File: config.mk
export PLATFORM = ihp-sg13g2
export DESIGN_NAME = div_seq_unit
export DESIGN_NICKNAME = d
export VERILOG_FILES = /design/src/rtl/div_seq_unit.sv
export SDC_FILE = /design/constraint.sdc
export NUM_CORES = 1
export LEC_CHECK = 0
export BUFFER_PORTS_ARGS = -buffer_cell sg13g2_buf_2
export CORE_ASPECT_RATIO = 1.1
export CORE_MARGIN = 24
export CORE_UTILIZATION = 60
export CTS_CLUSTER_SIZE = 4
export DETAILED_ROUTE_END_ITERATION = 10
export PLACE_DENSITY = 0.89
export SETUP_SLACK_MARGIN = 0.2
export SKIP_CTS_REPAIR_TIMING = 1
export SLEW_MARGIN = 5
export SYNTH_ARGS = -nofsm -noshare
export SYNTH_HDL_FRONTEND = slang
export SYNTH_SLANG_ARGS = --single-unit
File: constraint.sdc
create_clock -name clk -period 2.9 [get_ports clk]
set_input_delay 0.58 -clock clk [delete_from_list [all_inputs] [get_ports clk]]
set_output_delay 0.58 -clock clk [all_outputs]
set_load 0.005 [all_outputs]
File: src/rtl/div_seq_unit.sv
// Multicycle signed restoring divider for the DIV instruction.
// The unit divides operand magnitudes, producing one quotient bit per clock,
// then applies the signs in a final fix-up cycle. The quotient truncates
// toward zero and the remainder takes the sign of the dividend.
// Divide-by-zero completes in one cycle with a flag and leaves hi/lo untouched.
module div_seq_unit #(
   parameter int WIDTH = 32
) (
   input  logic             clk,
   input  logic             reset,
   input  logic             start,
   input  logic [WIDTH-1:0] dividend,
   input  logic [WIDTH-1:0] divisor,
   output logic [WIDTH-1:0] hi,
   output logic [WIDTH-1:0] lo,
   output logic             busy,
   output logic             done,
   output logic             div_zero
);

   localparam int CW = $clog2(WIDTH + 1);

   typedef enum logic [1:0] {
      ST_IDLE = 2'd0,
      ST_RUN  = 2'd1,
      ST_FIX  = 2'd2
   } state_t;

   state_t           state_q, state_d;
   logic [WIDTH-1:0] rem_q, rem_d;
   logic [WIDTH-1:0] quo_q, quo_d;
   logic [WIDTH-1:0] dvs_q, dvs_d;
   logic [WIDTH-1:0] hi_q, hi_d;
   logic [WIDTH-1:0] lo_q, lo_d;
   logic [CW-1:0]    cnt_q, cnt_d;
   logic             qsign_q, qsign_d;
   logic             rsign_q, rsign_d;
   logic             busy_q, busy_d;
   logic             done_q, done_d;
   logic             dz_q, dz_d;
   logic [WIDTH:0]   shift_s;
   logic [WIDTH:0]   trial_s;

   // Two's-complement negation.
   function automatic logic [WIDTH-1:0] neg_f(input logic [WIDTH-1:0] v);
      return ~v + {{(WIDTH-1){1'b0}}, 1'b1};
   endfunction

   // Unsigned magnitude of a signed value; INT_MIN maps to 2^(WIDTH-1), which
   // is exactly what the unsigned datapath needs.
   function automatic logic [WIDTH-1:0] mag_f(input logic [WIDTH-1:0] v);
      return v[WIDTH-1] ? neg_f(v) : v;
   endfunction

   // Shift the next dividend bit into the remainder and trial-subtract the divisor.
   always_comb begin
      shift_s = {rem_q, quo_q[WIDTH-1]};
      trial_s = shift_s - {1'b0, dvs_q};
   end

   // Next-state and datapath update for the IDLE/RUN/FIX sequence.
   always_comb begin
      state_d = state_q;
      rem_d   = rem_q;
      quo_d   = quo_q;
      dvs_d   = dvs_q;
      hi_d    = hi_q;
      lo_d    = lo_q;
      cnt_d   = cnt_q;
      qsign_d = qsign_q;
      rsign_d = rsign_q;
      busy_d  = busy_q;
      done_d  = 1'b0;
      dz_d    = 1'b0;
      case (state_q)
         ST_IDLE: begin
            if (start) begin
               if (divisor == {WIDTH{1'b0}}) begin
                  done_d = 1'b1;
                  dz_d   = 1'b1;
               end else begin
                  quo_d   = mag_f(dividend);
                  dvs_d   = mag_f(divisor);
                  rem_d   = {WIDTH{1'b0}};
                  qsign_d = dividend[WIDTH-1] ^ divisor[WIDTH-1];
                  rsign_d = dividend[WIDTH-1];
                  cnt_d   = CW'(WIDTH);
                  busy_d  = 1'b1;
                  state_d = ST_RUN;
               end
            end else begin
               state_d = ST_IDLE;
            end
         end
         ST_RUN: begin
            if (trial_s[WIDTH] == 1'b0) begin
               rem_d = trial_s[WIDTH-1:0];
               quo_d = {quo_q[WIDTH-2:0], 1'b1};
            end else begin
               rem_d = shift_s[WIDTH-1:0];
               quo_d = {quo_q[WIDTH-2:0], 1'b0};
            end
            cnt_d = cnt_q - CW'(1);
            if (cnt_q == CW'(1)) begin
               state_d = ST_FIX;
            end else begin
               state_d = ST_RUN;
            end
         end
         ST_FIX: begin
            lo_d    = qsign_q ? neg_f(quo_q) : quo_q;
            hi_d    = rsign_q ? neg_f(rem_q) : rem_q;
            done_d  = 1'b1;
            busy_d  = 1'b0;
            state_d = ST_IDLE;
         end
         default: begin
            busy_d  = 1'b0;
            state_d = ST_IDLE;
         end
      endcase
   end

   // State and datapath registers with synchronous reset; reset aborts any division.
   always_ff @(posedge clk) begin
      if (reset) begin
         state_q <= ST_IDLE;
         rem_q   <= {WIDTH{1'b0}};
         quo_q   <= {WIDTH{1'b0}};
         dvs_q   <= {WIDTH{1'b0}};
         hi_q    <= {WIDTH{1'b0}};
         lo_q    <= {WIDTH{1'b0}};
         cnt_q   <= {CW{1'b0}};
         qsign_q <= 1'b0;
         rsign_q <= 1'b0;
         busy_q  <= 1'b0;
         done_q  <= 1'b0;
         dz_q    <= 1'b0;
      end else begin
         state_q <= state_d;
         rem_q   <= rem_d;
         quo_q   <= quo_d;
         dvs_q   <= dvs_d;
         hi_q    <= hi_d;
         lo_q    <= lo_d;
         cnt_q   <= cnt_d;
         qsign_q <= qsign_d;
         rsign_q <= rsign_d;
         busy_q  <= busy_d;
         done_q  <= done_d;
         dz_q    <= dz_d;
      end
   end

   assign hi       = hi_q;
   assign lo       = lo_q;
   assign busy     = busy_q;
   assign done     = done_q;
   assign div_zero = dz_q;

endmodule

==> flow_summary.toml, run 1 <==
[run_status]
status = "finished, violations left"
violations = "max-fanout violations"

[sta]
max_freq_mhz = 381.2
finalCritPeriodShare_pct = 90.47
rsz0062_at_grt = "yes"
slew_viol_final = 0
maxSlewHeadroom_pct = 83.54
holdWs_ns = 0.3018
drv_fanout = 1
finalClockSkew_ns = 0.007367
hold_viol = 0
setup_viol = 0
min_period_ns = 2.624
tightest_slew_ns = 0.4126

[power_and_ir_drop]
p_int_mw = 5.336
power_mw = 6.683
p_sw_mw = 1.346
p_seq_share_pct = 51.7
p_comb_share_pct = 11.5
p_leak_nw = 737.9
pwr_density_cell_nw_per_um2 = 261.9
swShare_pct = 20.14
clkPwrFrac_pct = 36.8
max-vdd-ir-drop_mv = 6.341

[clock_network]
cts_root_buffer = "buf_8"
cts_buffer_depth = 3
cts.reportedPaths.clkPinSlew_ns = 0.03
cts_tree = "built"
ctsHtreeMaxLevel = 5
cts_sinks = 173
cts_buffers = 49
insertion_delay_ns = 0.37

[global_route]
grt_pass1_wl_um = 73380
grt-ovfl-total = 0
gr-usage-all-layers_pct = 11.09
grt_pass1_vias = 10800
grt_max_degree = 17
antenna_found_initial = 0

[logic_synthesis]
synth_commonest_cells = "197 x nor2_1, 188 x o21ai_1, 180 x nand2_1"
synth_flop_cell = "dfrbpq_1"
ys_seq_elements = 173
synth_top_area_cell = "dfrbpq_1"
syn_area_um2 = 21420
yosysMostFrequentCell = "nor2_1"
synth_cell_types = 30
ys_warn_count = 1
synth_area_leaders = "dfrbpq_1 40%, o21ai_1 8.0%, xnor2_1 7.6%"
synth.top_cell.area_share_pct = 39.58
ys_seq_area_share_pct = 39.58
synthCells = 1541
avgSynthCellArea_um2 = 13.90

[routing]
wl_per_cell_um = 25.01
ant_nets = 0
wl_metal4_um = 4339
metal3_length_um = 18280
vias_per_cell = 6.083
num_vias = 11710
drtIter0Drc = 1040
drc = 0
wl_metal2_um = 25390
routed_wirelength_um = 48150
firstDrtPassIters = 5

[layout]
final_cell_count_no_fill = 1925
final_util_pct = 73.53
register_area_um2 = 8475
nets = 1981
multi_input_area_um2 = 11600
synthToLayoutAreaGrowth_pct = 19.15
stdcell_area_um2 = 25520
layout-drive-gt1-share_pct = 10.96
num-fill-cells = 1543
n_antenna_cell = 0

[placed_design]
dpl_cell_area_um2 = 23740
port_buffers = 133
dp_hpwl_um = 36960
dp_cells = 1840
gp_congestion = 0.5577

[critical_path]
worstSetupPathType = "reg2reg"
startpoint_type = "register"
cp_max_fo = 7
critPathArrivalTime_ns = 2.88
required_ns = 3.15
cp-end-kind = "register"

[floorplan]
ioPinCount = 134
die_width_um = 228.1
dieArea_um2 = 56150
dieHeight_um = 246.1
start_util_pct = 61.72
core_area_um2 = 34700
tap_cells = 0
rows = 51

[run]
drv_cap = 0

[hold_path]
hp-class = "reg2reg"
## cells in the final DEF, fill, tap and decap left out, types with 17 or more instances in the layout
| cell | count |
|---|---|
| buf_2 | 144 |
| o21ai_1 | 188 |
| buf_8 | 34 |
| dfrbpq_1 | 173 |
| tiehi | 173 |
| xnor2_1 | 112 |
| buf_1 | 131 |
| xor2_1 | 74 |
| a21oi_1 | 98 |
| nor2b_1 | 39 |
| a22oi_1 | 17 |
| nand3_1 | 29 |
| inv_1 | 63 |
| or2_1 | 27 |
| or4_1 | 18 |
| nand2_1 | 180 |
| nand2b_1 | 48 |
| nor2_1 | 197 |
| nor3_1 | 71 |
## worst max-delay path: stages (launching register included)
cell and delay, ns:
dfrbpq_1 0.22, nand2b_1 0.16, nand4_1 0.13, o21ai_1 0.14
a22oi_1 0.16, o21ai_1 0.18, nand3_1 0.20, a221oi_1 0.20
buf_2 0.15, nand3b_1 0.08, nand4_1 0.12, buf_2 0.16
buf_1 0.15, o21ai_1 0.15, xor2_1 0.21, o21ai_1 0.08
## worst paths after layout
| check | slack [ns] | start | cells after the start | end |
|---|---|---|---|---|
| max | 0.28 | dvs_q[5]$_SDFFE_PP0P_ | 15 | rem_q[9]$_SDFFE_PP0P_ |
| min | 0.30 | rem_q[5]$_SDFFE_PP0P_ | 2 | rem_q[5]$_SDFFE_PP0P_ |
| max reg2reg | 0.28 | dvs_q[5]$_SDFFE_PP0P_ | 15 | rem_q[9]$_SDFFE_PP0P_ |
| min reg2reg | 0.30 | rem_q[5]$_SDFFE_PP0P_ | 2 | rem_q[5]$_SDFFE_PP0P_ |
## cell type report
cell class,count,share of cell area [%]
multi-input cells,1187,45.46
repair buffers,280,9.166
flip-flops and latches,173,33.21
clock buffers,49,5.895
inverters,50,1.067
clock inverters,13,0.2773
tie cells,173,4.921
## through the flow
stage / TNS [ns] / setup WS (ns)
floorplan: 0 / 0.3323
global placement: 0 / 0.07109
detailed placement: -0.2615 / -0.02101
CTS: 0 / 0.06321
global route: 0 / 0.1105
finish: 0 / 0.2765
## power by group through the flow
stage                     Sequential, mW  Combinational, mW  Clock [mW]
after floorplan                     3.44              0.559           0
after global placement              3.48              0.687           0
after detailed placement            3.48              0.712           0
after CTS                           3.46              0.725        2.47
after global routing                3.47              0.843        2.58
final                               3.46              0.766        2.46
## registers in the layout, indices dropped and copies added, names as in the netlist
register / count
lo: 32
div_zero: 1
dvs_q: 32
qsign_q: 1
cnt_q: 6
rem_q: 32
quo_q: 32
busy: 1
state_q: 2
hi: 32
done: 1
rsign_q: 1
## routing by layer
metal	up-vias	share of wire [%]	GRT usage, %
Metal1	5845	-	-
Metal2	5221	53	29.91
Metal3	626	38	15.04
Metal4	18	9.0	0.9841
Metal5	-	0.27	0
## logic make-up after synthesis
kind of cell	synth area share (%)
XOR/XNOR	12.61
AND/OR/NAND/NOR	27.04
AO/OA/AOI/OAI	14.21
multiplexers	0.2542
buffers and inverters	6.278
flip-flops	39.58
other	0.03389
No activity file was read; power rests on OpenSTA's default activity.
==> run 2, diff against run 1 <==
==> constraint.sdc (replaced) <==
create_clock -name clk -period 2.9 [get_ports clk]
set_input_delay 0.145 -clock clk [delete_from_list [all_inputs] [get_ports clk]]
set_output_delay 0.145 -clock clk [all_outputs]
set_load 0.005 [all_outputs]
==> flow_summary.toml, run 2 (synthesis results as in run 1) <==
[clock_network]
cts_sinks = 173
cts_tree = "built"
insertion_delay_ns = 0.38
cts_root_buffer = "buf_8"
cts.reportedPaths.clkPinSlew_ns = 0.03
cts_buffers = 49
cts_buffer_depth = 3
ctsHtreeMaxLevel = 5

[power_and_ir_drop]
power_mw = 6.703
pwr_density_cell_nw_per_um2 = 261.9
p_leak_nw = 729.6
max-vdd-ir-drop_mv = 5.827

[layout]
layout-drive-gt1-share_pct = 10.68
synthToLayoutAreaGrowth_pct = 19.53
n_antenna_cell = 0
final_common_cell = "nor2_1"
nets = 1994
final_cell_mix = "197 x nor2_1, 188 x o21ai_1, 180 x nand2_1, 173 x tiehi, 169 x dfrbpq_1"

[run_status]
status = "finished, violations left"
violations = "max-fanout violations"

[sta]
maxSlewHeadroom_pct = 84.60
max_freq_mhz = 373.4
setup_viol = 0
drv_fanout = 1
hold_viol = 0
tightest_slew_ns = 0.3861
slew_viol_final = 0
finalClockSkew_ns = 0.01896
min_period_ns = 2.678
tns_ns = 0
rsz0062_at_grt = "yes"
finalCritPeriodShare_pct = 92.35

[floorplan]
dieHeight_um = 246.1
dieArea_um2 = 56150
tap_cells = 0
die_width_um = 228.1
rows = 51
core_area_um2 = 34700
start_util_pct = 61.72
ioPinCount = 134

[critical_path]
required_ns = 3.15
cp_max_fo = 4
worstSetupPathType = "reg2reg"
startpoint_type = "register"
cp-end-kind = "register"
critPathArrivalTime_ns = 2.92

[global_route]
grtUsagemetal4_pct = 1.084
antenna_found_initial = 0
grt.busiest_layer = "Metal2"
grt_pass1_wl_um = 72550
grt-ovfl-total = 0
grt_pass1_vias = 10920
use_metal2_pct = 28.85
gr-usage-all-layers_pct = 10.91
grt_max_degree = 17
grt_util_metal3_pct = 15.18

[routing]
firstDrtPassIters = 5
routed_wirelength_um = 48390
drc = 0
ant_nets = 0
drtIter0Drc = 1074
vias_per_cell = 6.102
wl_per_cell_um = 24.97
num_vias = 11830

[hold_path]
hp-class = "in2reg"

[placed_design]
gp_congestion = 0.5365
dp_hpwl_um = 37000
port_buffers = 133

[run]
drv_cap = 0
## run 2: routing by layer
metal	vias up	wire length, µm
Metal1	5868	-
Metal3	613	19020
Metal4	4	3948
Metal2	5340	25420
Metal5	-	7
## run 2: worst max-delay path, cell delays in order, from the launching register on
cell and delay (ns):
dfrbpq_2 0.19, or4_1 0.22, or4_1 0.24, nor4_2 0.21, nand4_1 0.16, buf_2 0.13
nor4_2 0.19, nand3_1 0.13, buf_4 0.11, or4_1 0.21, or3_1 0.19, or3_1 0.15
o21ai_1 0.16, xor2_1 0.17, o21ai_1 0.08
## run 2: worst paths after layout
check	startpoint	end	slack, ns	depth (start not counted)
max reg2reg	quo_q[3]$_SDFFE_PP0P_	lo[31]$_SDFFE_PP0P_	0.22	14
min reg2reg	hi[31]$_SDFFE_PP0P_	hi[31]$_SDFFE_PP0P_	0.30	2
min	divisor[22]	dvs_q[22]$_SDFFE_PP0P_	0.008	3
max	quo_q[3]$_SDFFE_PP0P_	lo[31]$_SDFFE_PP0P_	0.22	14
## run 2: area by class of cell
cell class	count	area (µm²)
Clock buffer	49	1504
Clock inverter	13	70.76
Fill cell	1543	9103
Inverter	50	272.2
Multi-Input combinational cell	1187	11600
Sequential cell	173	8482
Tie cell	173	1256
Timing Repair Buffer	293	2417
## run 2: stage by stage
step / util, % / hold slack (ns) / instances / area (µm²) / setup WS (ns)
6_report: 73.77 / 0.007643 / 1938 / 25600 / 0.2219
5_1_grt: 73.77 / 0.01123 / 1938 / 25600 / 0.08748
4_1_cts: 72.79 / -0.06619 / 1900 / 25260 / 0.1065
3_5_place_dp: 68.26 / 0.2824 / 1838 / 23690 / 0.05525
3_3_place_gp: 68.26 / 0.2727 / 1838 / 23690 / 0.2002
2_1_floorplan: - / 0.2508 / 1713 / 22660 / 0.5876
## run 2: power breakdown
group	internal (mW)	total, mW	switching, mW
combinational	0.322	0.788	0.465
clock	1.65	2.46	0.810
sequential	3.37	3.45	0.0858
==> run 3, diff against run 2 <==
- GPL_TIMING_DRIVEN: unset -> 0
==> flow_summary.toml, run 3 (synthesis results as in run 1) <==
[clock_network]
cts_buffers = 49
cts_tree = "built"
insertion_delay_ns = 0.38
cts_buffer_depth = 3
ctsHtreeMaxLevel = 5
cts_root_buffer = "buf_8"
cts_sinks = 173
cts.reportedPaths.clkPinSlew_ns = 0.03

[sta]
max_freq_mhz = 372.5
holdWs_ns = 0.02640
hold_viol = 0
finalClockSkew_ns = 0.006980
tightest_slew_ns = 0.3938
slew_viol_final = 0
rsz0062_at_grt = "yes"
min_period_ns = 2.684
drv_fanout = 1
maxSlewHeadroom_pct = 84.29
finalCritPeriodShare_pct = 92.56
setup_viol = 0

[critical_path]
required_ns = 3.15
cpMaxStageDelayCell = "nor4_2"
cp_max_fo = 4
cpLargestDelayFamily = "simple AND/OR/NAND/NOR gates"
max_stage_delay_ns = 0.23
crit_top_cell = "or4_1"
startpoint_type = "register"
worstSetupStartpoint = "quo_q[1]$_SDFFE_PP0P_"
worstSetupPathType = "reg2reg"
cp-end-kind = "register"
crit_chain = "buf_8 -> or4_1 -> buf_2 -> or4_1 -> nor4_2 -> nand4_1 -> nor4_2 -> nand3_1 -> buf_2 -> or4_1 -> or3_1 -> or3_1 -> o21ai_1 -> xor2_1 -> o21ai_1"
cp.depth = 15
critPathArrivalTime_ns = 2.93
worstReg2RegStart = "quo_q[1]$_SDFFE_PP0P_"
r2r.worst_path.cells = 15
worstPathBufferInverterCount = 3

[routing]
vias_per_cell = 6.317
wl_per_cell_um = 27.50
ant_nets = 0
num_vias = 12880
firstDrtPassIters = 5
drc = 0
routed_wirelength_um = 56060
drtIter0Drc = 1289

[global_route]
grt-ovfl-total = 0
grt_max_degree = 17
grt_pass1_wl_um = 81500
gr-usage-all-layers_pct = 12.63
grt_pass1_vias = 11440
antenna_found_initial = 0

[power_and_ir_drop]
power_mw = 6.781
p_leak_nw = 692.7
max-vdd-ir-drop_mv = 2.678
pwr_density_cell_nw_per_um2 = 255.8

[layout]
final_util_pct = 76.38
final_common_cell = "buf_1"
final_cell_mix = "230 x buf_1, 197 x nor2_1, 188 x o21ai_1, 180 x nand2_1, 173 x tiehi"
n_antenna_cell = 0
nets = 2095
layout-drive-gt1-share_pct = 11.38
synthToLayoutAreaGrowth_pct = 23.77

[placed_design]
gp_congestion = 0.5288
dp_hpwl_um = 43030
port_buffers = 130

[floorplan]
start_util_pct = 61.72
dieArea_um2 = 56150
ioPinCount = 134
dieHeight_um = 246.1
die_width_um = 228.1
tap_cells = 0
core_area_um2 = 34700
rows = 51

[hold_path]
min_path_cells = 3
hp-start = "dividend[28]"
hp-class = "in2reg"

[run_status]
violations = "max-fanout violations"
status = "finished, violations left"

[run]
drv_cap = 0
[run 3: changes by cell type in the layout (fill, tap and decap cells not counted), sizes merged]
cell,change
dlygate4sd3,-2
buf,+103
[run 3: worst paths after layout]
kind,slack [ns],to
setup / recovery,0.22,lo[31]$_SDFFE_PP0P_
hold / removal,0.03,quo_q[28]$_SDFFE_PP0P_
setup reg to reg,0.22,lo[31]$_SDFFE_PP0P_
hold reg to reg,0.28,hi[31]$_SDFFE_PP0P_
[run 3: cell type report]
cell class | count | area (µm²)
plain buffers | 130 | 1087
fillers | 1477 | 8196
multi-input cells | 1187 | 11630
tie cells | 173 | 1256
repair buffers | 264 | 2205
flip-flops and latches | 173 | 8479
clock inverters | 13 | 70.76
inverters | 50 | 272.2
clock buffers | 49 | 1504
[run 3: per-stage QoR]
step	instances	area (µm²)	setup slack, ns	TNS, ns
floorplan	1713	22660	0.5876	0
global placement	1843	23840	0.2105	0
detailed placement	1919	24390	-0.1474	-1.459
CTS	1981	25970	0.08392	0
global route	2039	26500	0.08570	0
finish	2039	26500	0.2157	0
[run 3: power breakdown]
group          internal, mW  switching (mW)
combinational         0.349           0.519
clock                  1.65           0.823
sequential             3.37          0.0705
total                  5.37            1.41
[run 3: metal layers]
| layer | track usage [%] | vias up | routed length (µm) |
|---|---|---|---|
| Metal1 | - | 6067 | - |
| Metal2 | 33.26 | 5873 | 27840 |
| Metal4 | 1.837 | 36 | 6629 |
| Metal3 | 17.06 | 905 | 21220 |
| Metal5 | 0.1622 | - | 375 |
[run 3: worst min-delay path: cells and delay by family]
kind | cells | cell delay, ns
AOI/OAI and AO/OA | 1 | 0.06
buffers and inverters | 1 | 0.06
xor gates and xnor gates | 1 | 0.10
